--- src/rtl/dct_transpose.sv ---
// dct_transpose: ping-pong 8x8 transpose buffer between the row and column DCT passes.
// Rows are written into one bank while the other bank is read out column by column.
module dct_transpose #(
   parameter int W = 16
) (
   input  logic              clk,
   input  logic              rst_n,
   input  logic              in_valid,
   input  logic [7:0][W-1:0] in_data,
   input  logic              in_sob,
   input  logic              in_eob,
   input  logic              in_sof,
   output logic              out_valid,
   output logic [7:0][W-1:0] out_data,
   output logic              out_sob,
   output logic              out_eob,
   output logic              out_sof,
   output logic              out_err
);
   logic [7:0][W-1:0] mem [2][8];
   logic              wbank, rbank, ract, done, bad;
   logic [2:0]        wrow, rcol, row;
   logic [1:0]        full, sof_flag;
   logic [7:0][W-1:0] col;

   always_comb begin
      row  = in_sob ? 3'd0 : wrow;
      ract = full[rbank];
      done = in_valid && row == 3'd7 && in_eob;
      bad  = in_valid && ((in_sob && wrow != 3'd0) || ((row == 3'd7) != in_eob));
      for (int i = 0; i < 8; i++) col[i] = mem[rbank][i][rcol];
   end

   always_ff @(posedge clk)
      if (in_valid) mem[wbank][row] <= in_data;

   always_ff @(posedge clk or negedge rst_n)
      if (!rst_n) begin
         wbank     <= 1'b0;
         rbank     <= 1'b0;
         wrow      <= 3'd0;
         rcol      <= 3'd0;
         full      <= 2'b00;
         sof_flag  <= 2'b00;
         out_valid <= 1'b0;
         out_data  <= '0;
         out_sob   <= 1'b0;
         out_eob   <= 1'b0;
         out_sof   <= 1'b0;
         out_err   <= 1'b0;
      end else begin
         out_err   <= bad;
         out_valid <= ract;
         out_sob   <= ract && rcol == 3'd0;
         out_eob   <= ract && rcol == 3'd7;
         out_sof   <= ract && rcol == 3'd0 && sof_flag[rbank];
         if (in_valid) begin
            wrow <= (row == 3'd7 || in_eob) ? 3'd0 : row + 3'd1;
            if (row == 3'd0) sof_flag[wbank] <= in_sob & in_sof;
            if (done) wbank <= ~wbank;
         end
         if (ract) begin
            out_data <= col;
            rcol     <= rcol + 3'd1;
            if (rcol == 3'd7) begin
               full[rbank] <= 1'b0;
               rbank       <= ~rbank;
            end
         end
         // completing bank is never the one being released, so set after clear
         if (done) full[wbank] <= 1'b1;
      end
endmodule

--- config.mk ---
export PLATFORM = ihp-sg13g2
export DESIGN_NAME = dct_transpose
export DESIGN_NICKNAME = d
export VERILOG_FILES = /design/src/rtl/dct_transpose.sv
export SDC_FILE = /design/constraint.sdc
export NUM_CORES = 2
export LEC_CHECK = 0
export ABC_AREA = 1
export BUFFER_PORTS_ARGS = -buffer_cell sg13g2_buf_2
export CAP_MARGIN = 30
export CORE_MARGIN = 35
export CORE_UTILIZATION = 40
export CTS_CLUSTER_SIZE = 5
export DETAILED_ROUTE_END_ITERATION = 12
export PLACE_DENSITY = 0.59
export SLEW_MARGIN = 40
export SYNTH_ARGS = -nofsm -noshare
export SYNTH_HDL_FRONTEND = slang
export SYNTH_SLANG_ARGS = --single-unit
--- constraint.sdc ---
create_clock -name clk -period 2 [get_ports clk]
set_clock_uncertainty 0.05 [all_clocks]
set_input_delay 0.3 -clock clk [delete_from_list [all_inputs] [get_ports clk]]
set_output_delay 0.3 -clock clk [all_outputs]
set_load 0.01 [all_outputs]
## Word-level counts from Yosys, hierarchy flattened

Memories as Yosys holds them, arrays and structs flattened.
Index checks and enable logic that the tools add are counted.

- Logic and storage cells: 91
- Bits in registers: 145
- Bits in writable memories: 2048
- Memories kept: 1
- Input port bits: 134

Memories:

| name | words | bits a word | rd ports | clocked after memory_dff | wr ports | RTL line | text |
|---|---|---|---|---|---|---|---|
| mem | 2 | 1024 | 1 | 0 | 1 | 20 | `logic [7:0][W-1:0] mem [2][8];` |

- Mux-type cells: 34
- Reduce and logical (&&, ||, !) cells: 18
- $add $sub $neg: 2
- Equal/unequal tests: 3
- Bitwise operators: 7
- Magnitude comparators: 7

Operators with widths:

| cell | number |
|---|---|
| $mux 1024 | 1 |
| $bmux 16 s3 | 8 |
| $demux 128 s3 | 1 |
| $mux 128 | 1 |
| $mux 16 | 8 |
| $logic_and 1x1->1 | 10 |
| $mux 1 | 7 |
| $add 3x1->3 const B | 2 |
| $eq 3x3->1 const B | 2 |
| $logic_not 3->1 | 2 |
| $mux 2 | 3 |
| $mux 3 | 2 |
| $reduce_and 2->1 | 3 |
| $ge 4x4->1 const B | 1 |
| $lt 1x2->1 const B | 2 |
| $lt 3x4->1 const B | 1 |
| $lt 4x1->1 const B | 1 |
| $not 3->4 | 1 |
| $reduce_bool 3->1 | 1 |
| $and 2x2->2 | 1 |
| $bwmux 2 | 1 |
| $demux 1 s1 | 2 |
| $ge 1x1->1 const B | 2 |
| $logic_or 1x1->1 | 2 |
| other kinds (5) | 6 |

## Longest topological paths before layout

- Depth in word-level cells: 10
- Mapped depth: 14
- Gate-level depth less buffers: 10

## Worst setup path before layout

OpenSTA, ideal clock, no wires.

- Path type: input port to flip-flop
- Start point: input in_sob
- End point: memory mem[1][10] (netlist bit)
- Stages: 11
- Data arrival time: 1.132 ns
- Path buffers: 6
- Setup slack: 0.689 ns
- Setup time: 0.128 ns
- Path through: buf_16 -> nor2_2 -> buf_8 -> nand3_1 -> buf_4 -> nor2_2 -> nand2_2 -> buf_8 -> buf_16 -> buf_16 -> o21ai_1

- Longest elaborated chain between the ends: 7
- Elaborated cells on any way between the ends: 8
- Classes of those cells: 2 x order compare; 4 x mux; 1 x bitwise; 1 x reduce/logical

RTL lines:

| element | RTL line | text |
|---|---|---|
| start: declaration | 10 | `input logic in_sob,` |
| $mux 3 (*) | 27 | `row = in_sob ? 3'd0 : wrow;` |
| $not 3->4 (implied by the code) (*) | 35 | `if (in_valid) mem[wbank][row] <= in_data;` |
| $ge 4x4->1 (implied by the code) / $lt 4x1->1 (equally long branches) | 35 |  |
| $logic_and 1x1->1 (implied by the code) | 35 |  |
| $mux 128 (implied by the code) | 35 |  |
| $demux 128 s3 (*) | 35 |  |
| $mux 1024 (implied by the code) (*) | 35 |  |
| end: declaration | 20 |  |

Every way passes the cells marked *; elsewhere a longest branch is shown, timed or not.

## Final worst setup path

- Start point: register rcol[0]
- End point: register out_data[48] (netlist bit)

- Longest elaborated chain between the ends: 2

RTL lines:

| element | RTL line | text |
|---|---|---|
| start: declaration | 22 | `logic [2:0] wrow, rcol, row;` |
| start signal: assignment | 64 | `rcol <= rcol + 3'd1;` |
| $bmux 16 s3 | 31 | `for (int i = 0; i < 8; i++) col[i] = mem[rbank][i][rcol];` |
| $mux 16 (implied by the code) | 31 |  |
| end signal: assignment | 63 | `out_data <= col;` |
| end: declaration | 14 | `output logic [7:0][W-1:0] out_data,` |

No other way between the ends. The select of a mux whose other input is x is not followed.
A chain may end at the register's enable or synchronous reset.

==> impl_metrics.tcl <==
set metrics [dict create \
    status "finished with violations" \
    violations "fanout limit" \
    yosysTopAreaCell "dfrbpq_1" \
    synth_common_cells "3878 x nand2_1, 2193 x dfrbpq_1, 2057 x o21ai_1, 927 x nor2b_1, 648 x nand3_1" \
    ctsHtreeMaxLevel 6 \
    viasPerCell 5.72 \
    wl_metal2_um 252000 \
    syn_area_per_cell_sq_um 16.7 \
    num-nets-final 15700 \
    fin_util 0.482 \
    first_pass_iters 5 \
    antenna_found_initial 42 \
    max-cap-violations 0 \
    synth_top_area_share 0.541 \
    die_h_um 774 \
    timing.critical_path.mode_cell "nand2_1" \
    crit_chain "buf_2 -> buf_1 -> buf_1 -> nand3_1 -> nand2_1 -> nor2_1 -> nand2_1 -> nand3_1 -> nand2_1 -> nand2_1 -> nand2_1" \
    metal4_length_um 21200 \
    fmax_mhz 522 \
    seqCellArea_sq_um 107000 \
    layout-drive-gt1-share 0.104 \
    worst_r2r_path_depth 11 \
    drv_fanout 2 \
    leakagePower_nw 17300 \
    arrival_ns 2.22 \
    path_max_fanout 8 \
    r2r-start "rcol[0]" \
    cp-end-kind "flip-flop" \
    clock_latency_ns 0.48 \
    drc 0 \
    start_util 0.403 \
    worstSetupPathType "flip-flop to flip-flop" \
    syn-instance-count 11900 \
    synth_flop_cell "dfrbpq_1" \
    holdCritStartpoint "in_data[59]" \
    critPathMaxStageDelay_ns 0.33 \
    root_buffer "buf_16" \
    place_congestion 0.483 \
    area_growth_pct 19.6 \
    min_path_cells 3 \
    cp.required_ns 2.31 \
    period_share 0.959 \
    cts.sinks 2193 \
    hold_viol 0 \
    cts_tree "built" \
    worst_slew_pin_slew_ns 0.549 \
    wirelength_um 515000 \
    grt_pass1_vias 88000 \
    ir_worst_vdd_v 0.0664 \
    yosysMostFrequentCell "nand2_1" \
    core-area_sq_um 492000 \
    drv_slew 0 \
    grt-ovfl-total 0 \
    fp.dieW_um 774 \
    numCtsBuffers 520 \
    rows 185 \
    port_buffers 266 \
    grt_start_max_net_pins 17 \
    cp_slowest_cell "buf_1" \
    ys_warn_count 1 \
    dr_wl_metal3_um 240000 \
    grt_pass1_wl_um 723000 \
    top_level_ports 267 \
    ys_seq_area_frac 0.541 \
    min_path_type "primary input to flip-flop" \
    path_clk_slew_ns 0.02 \
    setup_violations 0 \
    synth.area.top_cells "dfrbpq_1 54%, nand2_1 14%, o21ai_1 9.4%" \
    finalPower_mw 130 \
    taps 0 \
    drt_iter0_drc 5037 \
    rsz0062_at_grt "false" \
    dieArea_sq_um 600000 \
    fin_setup_tns_ns 0 \
    clockBufferDepth 4 \
    synth-seq-cells 2193 \
    wl_per_cell_um 33.1 \
    dpl.hpwl_um 407000 \
    multi_input_comb_area_sq_um 70700 \
    layout_min_cycle_time_ns 1.92 \
    syn_area_sq_um 199000 \
    vias 88900 \
    r2r-end "out_data[48]" \
    fillCellCount 28700 \
    grt_usage 0.107 \
    holdPathEnd "mem[1][827]" \
    start_kind "flip-flop" \
    ys_types 27 \
    max_slew_margin 0.781 \
    drtAntennaViolNets 0 \
    reg2reg_slack_ns 0.08 \
    powerDensity_nw_per_um2 549 \
]
==> flip-flops by register name, indices dropped and copies added (netlist names), 2 cells and up <==
| register | count |
|---|---|
| rcol | 3 |
| mem | 2048 |
| full | 2 |
| sof_flag | 2 |
| out_data | 128 |
| wrow | 3 |
==> how the worst max path moves through the flow <==
stage / endpoint / start / depth (start not counted)
finish: out_data[48] / rcol[0] / 11
global route: out_data[82] / rcol[1] / 15
CTS: out_data[106] / rcol[1] / 12
detailed placement: out_data[106] / rcol[1] / 12
global placement: out_data[106] / rcol[1] / 12
floorplan: mem[1][10] / in_sob / 11
==> layout make-up <==
type | count | share of cell area
Sequential cell | 2193 | 0.453
Multi-Input combinational cell | 8515 | 0.298
Clock buffer | 529 | 0.101
Timing Repair Buffer | 2118 | 0.0820
Tie cell | 2048 | 0.0626
Inverter | 148 | 0.00361
Antenna cell | 10 | 0.000229
Clock inverter | 1 | 0.0000306
==> logic make-up (layout without fill, tap and decap cells) <==
family | count (synthesis) | in the layout | share of synthesized area
xor+xnor | 4 | 4 | 0.000292
simple gates | 6058 | 6058 | 0.243
other cells | 1 | 2058 | 0.0000366
buf+inv | 1171 | 2796 | 0.103
compound gates | 2453 | 2453 | 0.113
flops | 2193 | 2193 | 0.541
==> report_power, final <==
group	total (mW)	switching, mW	internal (mW)
logic	9.20	5.84	3.36
registers	66.5	1.47	65.0
clock network	54.7	16.4	38.3
total	130	23.7	107
==> stage by stage <==
stage / setup slack (ns) / instances / instance area (sq um) / hold slack (ns)
floorplan: 0.689 / 13900 / 213000 / 0.215
global placement: -0.0217 / 15000 / 212000 / 0.224
detailed placement: 0.0000449 / 15000 / 212000 / 0.228
CTS: 0.0127 / 15600 / 237000 / 0.00196
global route: 0.000900 / 15600 / 237000 / 0.0153
finish: 0.0825 / 15600 / 237000 / 0.174
==> layout by cell type (no fill, tap or decap), drive strengths merged <==
cell type	count
nand2	4120
buf	2594
dfrbpq	2193
o21ai	2057
tiehi	2048
nor2b	997
nand3	648
nor2	284
a21oi	263
inv	149
a22oi	133
dlygate4sd3	53
antennanp	10
xnor2	4
nor3	4
and2	2
and3	2
nand3b	1
==> metal layers <==
metal,up-vias,part of all wire,GRT usage
Metal2,41300,0.49,0.242
Metal3,1963,0.47,0.184
Metal1,45700,-,-
Metal5,-,0.0025,0.000718
Metal4,40,0.041,0.00401
==> timing repair <==
item,4_1_cts,5_1_grt
resized for setup,0,26
hold buffers,53,0
setup buffers,0,0
endpoints found under the hold margin,160,0
setup endpoints to repair,0,50
==> critical path: cells and delay by family (launching register included) <==
kind,cells,cell delay [ns]
buffers and inverters,3,0.78
AND/OR/NAND/NOR,8,0.68
flip-flops,1,0.27
(Power assumes the default switching activity.)
